File: src/rtl/seq_detect_pkg.sv
// seq_detect_pkg: shared state encoding, reset pattern and saturating-increment helper.
package seq_detect_pkg;

    typedef enum logic [1:0] {IDLE, ARMED, IRQ} state_t;

    localparam logic [3:0] DEFAULT_PAT = 4'b1001;

    // Callers cast the result back to their own counter width.
    function automatic logic [31:0] sat_inc(input logic [31:0] v, input int unsigned w);
        logic [31:0] max;
        max = (32'd1 << w) - 32'd1;
        return (v >= max) ? max : v + 32'd1;
    endfunction

endpackage

File: src/rtl/seq_detect_if.sv
// seq_detect_if: serial input, config handshake, control and status signals of the detector.
interface seq_detect_if #(
    parameter int PAT_W = 4,
    parameter int CNT_W = 8
);
    logic             in;
    logic             cfg_valid;
    logic             cfg_ready;
    logic [PAT_W-1:0] cfg_pattern;
    logic             cfg_overlap;
    logic [CNT_W-1:0] cfg_threshold;
    logic             start;
    logic             stop;
    logic             d;
    logic [CNT_W-1:0] hit_count;
    logic             irq;
    logic             irq_ack;
    logic             busy;

    modport master (
        output in, cfg_valid, cfg_pattern, cfg_overlap, cfg_threshold, start, stop, irq_ack,
        input  cfg_ready, d, hit_count, irq, busy
    );

    modport slave (
        input  in, cfg_valid, cfg_pattern, cfg_overlap, cfg_threshold, start, stop, irq_ack,
        output cfg_ready, d, hit_count, irq, busy
    );
endinterface

File: src/rtl/seq_match_shift.sv
// seq_match_shift: serial shift register with fill count; flags a match on the bit being shifted in.
module seq_match_shift #(
    parameter int PAT_W = 4
) (
    input  logic             clk,
    input  logic             rst,
    input  logic             i_shift_en,
    input  logic             i_clear,
    input  logic             i_overlap,
    input  logic             i_in,
    input  logic [PAT_W-1:0] i_pattern,
    output logic             o_match_next
);
    localparam int FW = $clog2(PAT_W + 1);

    logic [PAT_W-1:0] r_sh;
    logic [PAT_W-1:0] w_sh_next;
    logic [FW-1:0]    r_fill;
    logic [FW-1:0]    w_fill_next;

    assign w_sh_next    = {r_sh[PAT_W-2:0], i_in};
    assign w_fill_next  = (r_fill == FW'(PAT_W)) ? r_fill : r_fill + 1'b1;
    assign o_match_next = i_shift_en && (w_fill_next == FW'(PAT_W)) && (w_sh_next == i_pattern);

    // Non-overlapping mode restarts the fill so the matched bits cannot be reused.
    always_ff @(posedge clk or negedge rst) begin
        if (!rst) begin
            r_sh   <= '0;
            r_fill <= '0;
        end else if (i_clear) begin
            r_sh   <= '0;
            r_fill <= '0;
        end else if (i_shift_en) begin
            r_sh   <= w_sh_next;
            r_fill <= (o_match_next && !i_overlap) ? '0 : w_fill_next;
        end
    end
endmodule

File: src/rtl/seq_detect_ctrl.sv
// seq_detect_ctrl: programmable pattern detector with config handshake, hit counter and threshold irq.
module seq_detect_ctrl
    import seq_detect_pkg::*;
#(
    parameter int               PAT_W   = 4,
    parameter int               CNT_W   = 8,
    parameter logic [PAT_W-1:0] RST_PAT = PAT_W'(DEFAULT_PAT)
) (
    input  logic        clk,
    input  logic        rst,
    seq_detect_if.slave bus
);
    state_t           r_state;
    logic [PAT_W-1:0] r_pat;
    logic             r_ovl;
    logic [CNT_W-1:0] r_thr;
    logic [CNT_W-1:0] r_cnt;
    logic [CNT_W-1:0] w_inc;
    logic             r_d;
    logic             r_irq;
    logic             r_busy;
    logic             r_rdy;
    logic             w_match;
    logic             w_shift_en;
    logic             w_clear;

    // stop wins over both a pending match and irq_ack.
    assign w_shift_en = (r_state == ARMED) && !bus.stop;
    assign w_clear    = ((r_state == IDLE) && bus.start) || ((r_state == IRQ) && bus.irq_ack && !bus.stop);
    assign w_inc      = CNT_W'(sat_inc(32'(r_cnt), CNT_W));

    seq_match_shift #(.PAT_W(PAT_W)) u_shift (
        .clk          (clk),
        .rst          (rst),
        .i_shift_en   (w_shift_en),
        .i_clear      (w_clear),
        .i_overlap    (r_ovl),
        .i_in         (bus.in),
        .i_pattern    (r_pat),
        .o_match_next (w_match)
    );

    always_ff @(posedge clk or negedge rst) begin
        if (!rst) begin
            r_state <= IDLE;
            r_pat   <= RST_PAT;
            r_ovl   <= 1'b1;
            r_thr   <= '0;
            r_cnt   <= '0;
            r_d     <= 1'b0;
            r_irq   <= 1'b0;
            r_busy  <= 1'b0;
            r_rdy   <= 1'b1;
        end else begin
            r_d <= 1'b0;
            case (r_state)
                IDLE: begin
                    if (bus.cfg_valid) begin
                        r_pat <= bus.cfg_pattern;
                        r_ovl <= bus.cfg_overlap;
                        r_thr <= bus.cfg_threshold;
                    end
                    if (bus.start) begin
                        r_state <= ARMED;
                        r_cnt   <= '0;
                        r_busy  <= 1'b1;
                        r_rdy   <= 1'b0;
                    end
                end
                ARMED: begin
                    if (bus.stop) begin
                        r_state <= IDLE;
                        r_busy  <= 1'b0;
                        r_rdy   <= 1'b1;
                    end else if (w_match) begin
                        r_d   <= 1'b1;
                        r_cnt <= w_inc;
                        if (r_thr != '0 && w_inc == r_thr) begin
                            r_state <= IRQ;
                            r_irq   <= 1'b1;
                        end
                    end
                end
                IRQ: begin
                    if (bus.stop) begin
                        r_state <= IDLE;
                        r_irq   <= 1'b0;
                        r_busy  <= 1'b0;
                        r_rdy   <= 1'b1;
                    end else if (bus.irq_ack) begin
                        r_state <= ARMED;
                        r_irq   <= 1'b0;
                        r_cnt   <= '0;
                    end
                end
                default: r_state <= IDLE;
            endcase
        end
    end

    assign bus.d         = r_d;
    assign bus.hit_count = r_cnt;
    assign bus.irq       = r_irq;
    assign bus.busy      = r_busy;
    assign bus.cfg_ready = r_rdy;
endmodule
File: src/flat_wrapper.sv
// flat-port wrapper written by rule: the top's interface ports become plain ports
module seq_detect_ctrl_flat import seq_detect_pkg::*;
#(
    parameter int               PAT_W   = 4,
    parameter int               CNT_W   = 8,
    parameter logic [PAT_W-1:0] RST_PAT = PAT_W'(DEFAULT_PAT)
)
  (clk, rst, bus_in, bus_cfg_valid, bus_cfg_pattern, bus_cfg_overlap, bus_cfg_threshold, bus_start, bus_stop, bus_irq_ack, bus_cfg_ready, bus_d, bus_hit_count, bus_irq, bus_busy);
  seq_detect_if #(.PAT_W(PAT_W), .CNT_W(CNT_W)) bus_i ();
  input  logic clk;
  input  logic rst;
  input wire logic [$bits(bus_i.in)-1:0] bus_in;
  input wire logic [$bits(bus_i.cfg_valid)-1:0] bus_cfg_valid;
  input wire logic [$bits(bus_i.cfg_pattern)-1:0] bus_cfg_pattern;
  input wire logic [$bits(bus_i.cfg_overlap)-1:0] bus_cfg_overlap;
  input wire logic [$bits(bus_i.cfg_threshold)-1:0] bus_cfg_threshold;
  input wire logic [$bits(bus_i.start)-1:0] bus_start;
  input wire logic [$bits(bus_i.stop)-1:0] bus_stop;
  input wire logic [$bits(bus_i.irq_ack)-1:0] bus_irq_ack;
  output wire logic [$bits(bus_i.cfg_ready)-1:0] bus_cfg_ready;
  output wire logic [$bits(bus_i.d)-1:0] bus_d;
  output wire logic [$bits(bus_i.hit_count)-1:0] bus_hit_count;
  output wire logic [$bits(bus_i.irq)-1:0] bus_irq;
  output wire logic [$bits(bus_i.busy)-1:0] bus_busy;
  assign bus_i.in = bus_in;
  assign bus_i.cfg_valid = bus_cfg_valid;
  assign bus_i.cfg_pattern = bus_cfg_pattern;
  assign bus_i.cfg_overlap = bus_cfg_overlap;
  assign bus_i.cfg_threshold = bus_cfg_threshold;
  assign bus_i.start = bus_start;
  assign bus_i.stop = bus_stop;
  assign bus_i.irq_ack = bus_irq_ack;
  assign bus_cfg_ready = bus_i.cfg_ready;
  assign bus_d = bus_i.d;
  assign bus_hit_count = bus_i.hit_count;
  assign bus_irq = bus_i.irq;
  assign bus_busy = bus_i.busy;
  seq_detect_ctrl #(.PAT_W(PAT_W), .CNT_W(CNT_W), .RST_PAT(RST_PAT)) u_core (.clk(clk), .rst(rst), .bus(bus_i));
endmodule
File: config.mk
export PLATFORM = ihp-sg13g2
export DESIGN_NAME = seq_detect_ctrl_flat
export DESIGN_NICKNAME = d
export VERILOG_FILES = /design/src/rtl/seq_detect_pkg.sv /design/src/rtl/seq_detect_if.sv /design/src/rtl/seq_match_shift.sv /design/src/rtl/seq_detect_ctrl.sv /design/src/flat_wrapper.sv
export SDC_FILE = /design/constraint.sdc
export NUM_CORES = 1
export LEC_CHECK = 0
export BUFFER_PORTS_ARGS = -buffer_cell sg13g2_buf_2
export CAP_MARGIN = 20
export CORE_UTILIZATION = 40
export DETAILED_ROUTE_END_ITERATION = 7
export GPL_ROUTABILITY_DRIVEN = 0
export SYNTH_ARGS = -nofsm -noshare
export SYNTH_HDL_FRONTEND = slang
export SYNTH_SLANG_ARGS = --single-unit
File: constraint.sdc
create_clock -name clk -period 1.6 [get_ports clk]
set_input_delay 0.08 -clock clk [delete_from_list [all_inputs] [get_ports clk]]
set_output_delay 0.08 -clock clk [all_outputs]
set_load 0.01 [all_outputs]
* After elaboration in Yosys (flattened, before gate mapping) *
Index checks and enable logic that the tools add are counted.

word-level totals
  logic and storage cells = 88
  output and inout bits = 12
  bits of input ports = 20
  bits in registers = 33

cells by class
  reductions and logical operators = 23
  order comparisons = 1
  eq/ne operators = 16
  muxes and demuxes = 35
  $add $sub $neg = 2

operators with widths
  cell                 count
  $mux 8               6
  $pmux 8 s3           1
  $mux 3               6
  $mux 1               12
  $mux 2               6
  $ne 2x2->1 const B   6
  $ne 3x3->1 const B   3
  $add 8x1->8 const B  1
  $eq 8x8->1           1
  $ge 8x8->1 const B   1
  $logic_and 1x1->1    8
  $reduce_bool 8->1    1
  $eq 3x3->1 const B   2
  $pmux 1 s2           3
  $pmux 2 s3           1
  $reduce_and 6->1     1
  $reduce_bool 2->1    3
  $reduce_and 5->1     1
  $eq 4x4->1           1
  $reduce_and 4->1     1
  $add 3x1->3 const B  1
  $reduce_and 3->1     1
  $reduce_bool 3->1    1
  $eq 2x1->1 const B   1
  other kinds (7)      8

* Logic depth before layout (Yosys ltp) *
  word-level depth = 9
  mapped depth = 9
  depth with buffers taken out = 7

* Cells and area by module *
From an unflattened synthesis, not the netlist that was laid out.

second synthesis, totals
  cell total of the unflattened synthesis = 218
  area total of the unflattened synthesis = 3,518.0 µm²

modules (own cells, without submodules)
  module           area each (µm²)  times used  cells each  seq. area each (µm²)
  seq_detect_ctrl  2,855.8          1           175         1,322.7
  seq_match_shift  662.3            1           43          293.9

* Worst setup path before layout *
OpenSTA, ideal clock, no wires.

  path kind = reg-to-reg
  start point = register u_core.r_cnt[6], in the netlist u_core.bus.hit_count[6]
  end point = register u_core.r_state[0]
  path slack = 0.299 ns
  data arrival time = 1.182 ns
  cell stages (with the launch flop) = 7
  clock period less this slack = 1.301 ns
  required time = 1.481 ns
  buffers on the path = 0
  setup time = 0.119 ns
  path through = dfrbpq_1 > and4_2 > nand4_1 > a221oi_1 > and4_1 > nand4_1 > a21o_1

between the ends
  longest elaborated chain between the ends = 6
  elaborated cells on any way between the ends = 7
  classes of those cells = add/sub: 1; order compare: 1; eq/ne: 2; mux: 1; reduce/logical: 2

RTL lines
  what                                              line                   RTL
  start: declaration                                seq_detect_ctrl.sv:17  logic [CNT_W-1:0] r_cnt;
  start signal: assignment                          seq_detect_ctrl.sv:77  r_cnt <= w_inc;
  $add 8x1->8 / $ge 8x8->1 (equally long branches)  seq_detect_pkg.sv:12   return (v >= max) ? max : v + 32'd1;
  $mux 8 *                                          seq_detect_pkg.sv:12
  $eq 8x8->1 *                                      seq_detect_ctrl.sv:78  if (r_thr != '0 && w_inc == r_thr) begin
  $logic_and 1x1->1 *                               seq_detect_ctrl.sv:78
  $ne 3x3->1 (no line) *                            --
  $reduce_and 4->1 (no line) *                      --
  end signal: assignment                            seq_detect_ctrl.sv:79  r_state <= IRQ;
  end signal: assignment                            seq_detect_ctrl.sv:86  r_state <= IDLE;
  end signal: assignment                            seq_detect_ctrl.sv:91  r_state <= ARMED;
  end: declaration                                  seq_detect_ctrl.sv:13  state_t r_state;

Mark *: on every way between the ends. The rest lies on a longest branch, timed or not.
A chain may end at the register's enable or synchronous reset.

* Worst setup path in the final report *
  start point = register u_core.r_cnt[1], in the netlist u_core.bus.hit_count[1]
  end point = register u_core.r_state[0]

The elaborated chain is that of the path after synthesis.

==> out/metrics.cfg <==
[status]
status=complete, no violations

[global_route]
gr-total-overflow=0
grt_pass1_vias=1770
grt_max_degree=9
antenna_found_initial=0
grt_pass1_wl_um=10400
grtUsageTotal_pct=5.849

[floorplanning]
die_width_um=127.1
rows=23
n_tap_cell=0
die_h_um=127.1
start_util_pct=42.54
dieArea_sq_um=16150
coreArea_sq_um=7971
io_pins=32

[logic_synthesis]
synth_top_cell_by_area=dfrbpq_1
syn_avg_cell_area_sq_um=15.63
ys.flop_type=dfrbpq_1
synth.cell_area_sq_um=3391
syn_inst=217
yosys-top-cells-area=dfrbpq_1 48%, nand2_1 6.6%, o21ai_1 5.6%, mux2_1 5.4%, a21oi_1 4.0%
synth_seq_area_share_pct=47.68
syn-num-nets=237
ys_types=29
synth_top_area_share_pct=47.68
ys_seq_elements=33
ys.warnings.count=1

[sta]
setup_tns_ns=0
tightest_slew_ns=0.3530
max-slew-margin-rel_pct=85.92
setup_viol=0
slew_viol_final=0
drv_fanout=0
skew_ns=0.004160
hold_violations=0
rsz0062_at_grt=false
min_period_ns=1.437
fmax_ghz=0.6957
min_period_over_period_pct=89.84

[setup_path]
crit_path_max_fanout=8
worstSetupStartpoint=u_core.bus.hit_count[1]$_DFFE_PN0P_
timing.rr.start=u_core.bus.hit_count[1]$_DFFE_PN0P_
crit_type=reg2reg
required_ns=1.71
cp_common_cell=nand4_1
startpoint_type=flop
crit_path_end_kind=flop
crit_buf_inv=1
critical_path.max_stage_delay_ns=0.26
worstPathCellList=nand4_1, buf_1, nor2_2, nand3_1, a221oi_1, nand4_1, a21o_1
worstPathArrival_ns=1.55
crit_family=simple AND/OR/NAND/NOR gates
cpMaxStageDelayCell=dfrbpq_1

[route]
route.metal3.wl_um=3011
wl_um=6415
drc=0
wire_per_inst_um=23.16
wl_metal4_um=130
via_count=1712
vias_per_cell=6.181
dr.first_iter.drc_count=109
drt_pass1_iterations=4
wl_metal2_um=3273
ant_nets=0

[cells_and_area]
area_growth_pct=15.73
multi_input_area_sq_um=1577
postLayoutCellArea_sq_um=3925
drive_gt1_share_pct=16.25
nets=292
fillerInstances=482
antenna_cells=0
seqCellArea_sq_um=1617
mostFrequentLayoutCell=dfrbpq_1
final_cell_mix=33 x dfrbpq_1, 32 x buf_2, 31 x nand2_1

[placed_design]
io_buffers=31
place_area_sq_um=3707
dp_hpwl_um=4957

[power_and_ir_drop]
p_leak_nw=268.2
ir_worst_vdd_mv=2.174
p_per_area_nw_per_um2=515.5

[cts]
clk_latency_ns=0.22
cts_tree=built
clk_pin_slew_ns=0.04
cts_setup_buffers=0
cts-root-buf=buf_4
cts_resized=0
cts_buffer_depth=2
numCtsBuffers=9
cts_num_sinks=33
h-tree-depth=3

[job]
drv_cap=0

[hold_path]
min_from=bus_cfg_threshold[3]
hp-class=in2reg

## sequential cells by signal (all words and copies together), names as in the netlist
| register | cells |
|---|---|
| u_core.bus.hit_count | 8 |
| u_core.bus.cfg_ready | 1 |
| u_core.r_ovl | 1 |
| u_core.bus.irq | 1 |
| u_core.u_shift.r_sh | 3 |
| u_core.r_state | 2 |
| u_core.bus.busy | 1 |
| u_core.r_pat | 4 |
| u_core.u_shift.r_fill | 3 |
| u_core.bus.d | 1 |
| u_core.r_thr | 8 |
## worst paths after layout
kind	end	slack, ns	cells after the start
setup / recovery	u_core.r_state[0]$_DFFE_PN0P_	0.16	7
max in group asynchronous	u_core.bus.hit_count[1]$_DFFE_PN0P_	1.10	3
setup reg to reg	u_core.r_state[0]$_DFFE_PN0P_	0.16	7
hold reg to reg	u_core.r_ovl$_DFFE_PN1P_	0.29	2
min in group asynchronous	u_core.r_ovl$_DFFE_PN1P_	0.10	1
hold / removal	u_core.r_thr[3]$_DFFE_PN0P_	0.05	2
## power breakdown
| part | switching [mW] | total, mW | internal (mW) |
|---|---|---|---|
| logic | 0.127 | 0.267 | 0.139 |
| registers | 0.0763 | 1.33 | 1.25 |
| clock network | 0.209 | 0.428 | 0.219 |
## worst register-to-register path: cells and delay by family, from the launching register on
kind                   cells  stage delay (ns)
AOI/OAI and AO/OA          2             0.32
and+or+nand+nor            4             0.59
buffers and inverters      1             0.16
DFF                        1             0.26
## logic make-up (layout without fill, tap and decap cells)
kind of cell,count (synthesis),after routing,synth area share [%]
AOI/OAI and AO/OA,51,51,14.92
and+or+nand+nor,88,88,22.37
DFF,33,33,47.68
buffers and inverters,26,86,5.833
muxes,10,10,5.351
xor gates and xnor gates,9,9,3.853
## routing by layer
metal	global-route usage (%)	share of wire, %
Metal5	0	0
Metal2	14.19	51
Metal4	0.1178	2.0
Metal3	9.615	47
## through the flow
stage	power [mW]	util [%]	setup WS (ns)	instances	hold WS [ns]
finish	2.023	49.24	0.1625	277	0.04757
global route	2.128	49.24	0.03053	277	0.02404
CTS	2.036	49.24	0.1486	277	0.03449
detailed placement	1.604	46.51	0.1692	258	0.2247
global placement	1.599	46.51	0.1914	258	0.2247
floorplan	1.506	-	0.2991	217	0.1613
## synth_stat cells, types with 5 or more instances
library cell and number:
o21ai_1 21, nor2_1 14, dfrbpq_1 33, nor2b_1 5, mux2_1 10, nand4_1 5
a22oi_1 9, inv_1 17, xnor2_1 8, nand2_1 31, a21oi_1 15, nand3_1 11
## area by class of cell
cell class / count / share of cell area (%)
Sequential cell: 33 / 41.19
Multi-Input combinational cell: 158 / 40.18
Clock inverter: 7 / 0.9709
Inverter: 19 / 2.728
Timing Repair Buffer: 51 / 11.60
Clock buffer: 9 / 3.329
## what timing repair did
item | 4_1_cts | 5_1_grt
hold endpoints to repair | 3 | 0
hold buffers | 3 | 0
endpoints found under the setup margin | 0 | 0
(Power assumes the default switching activity.)
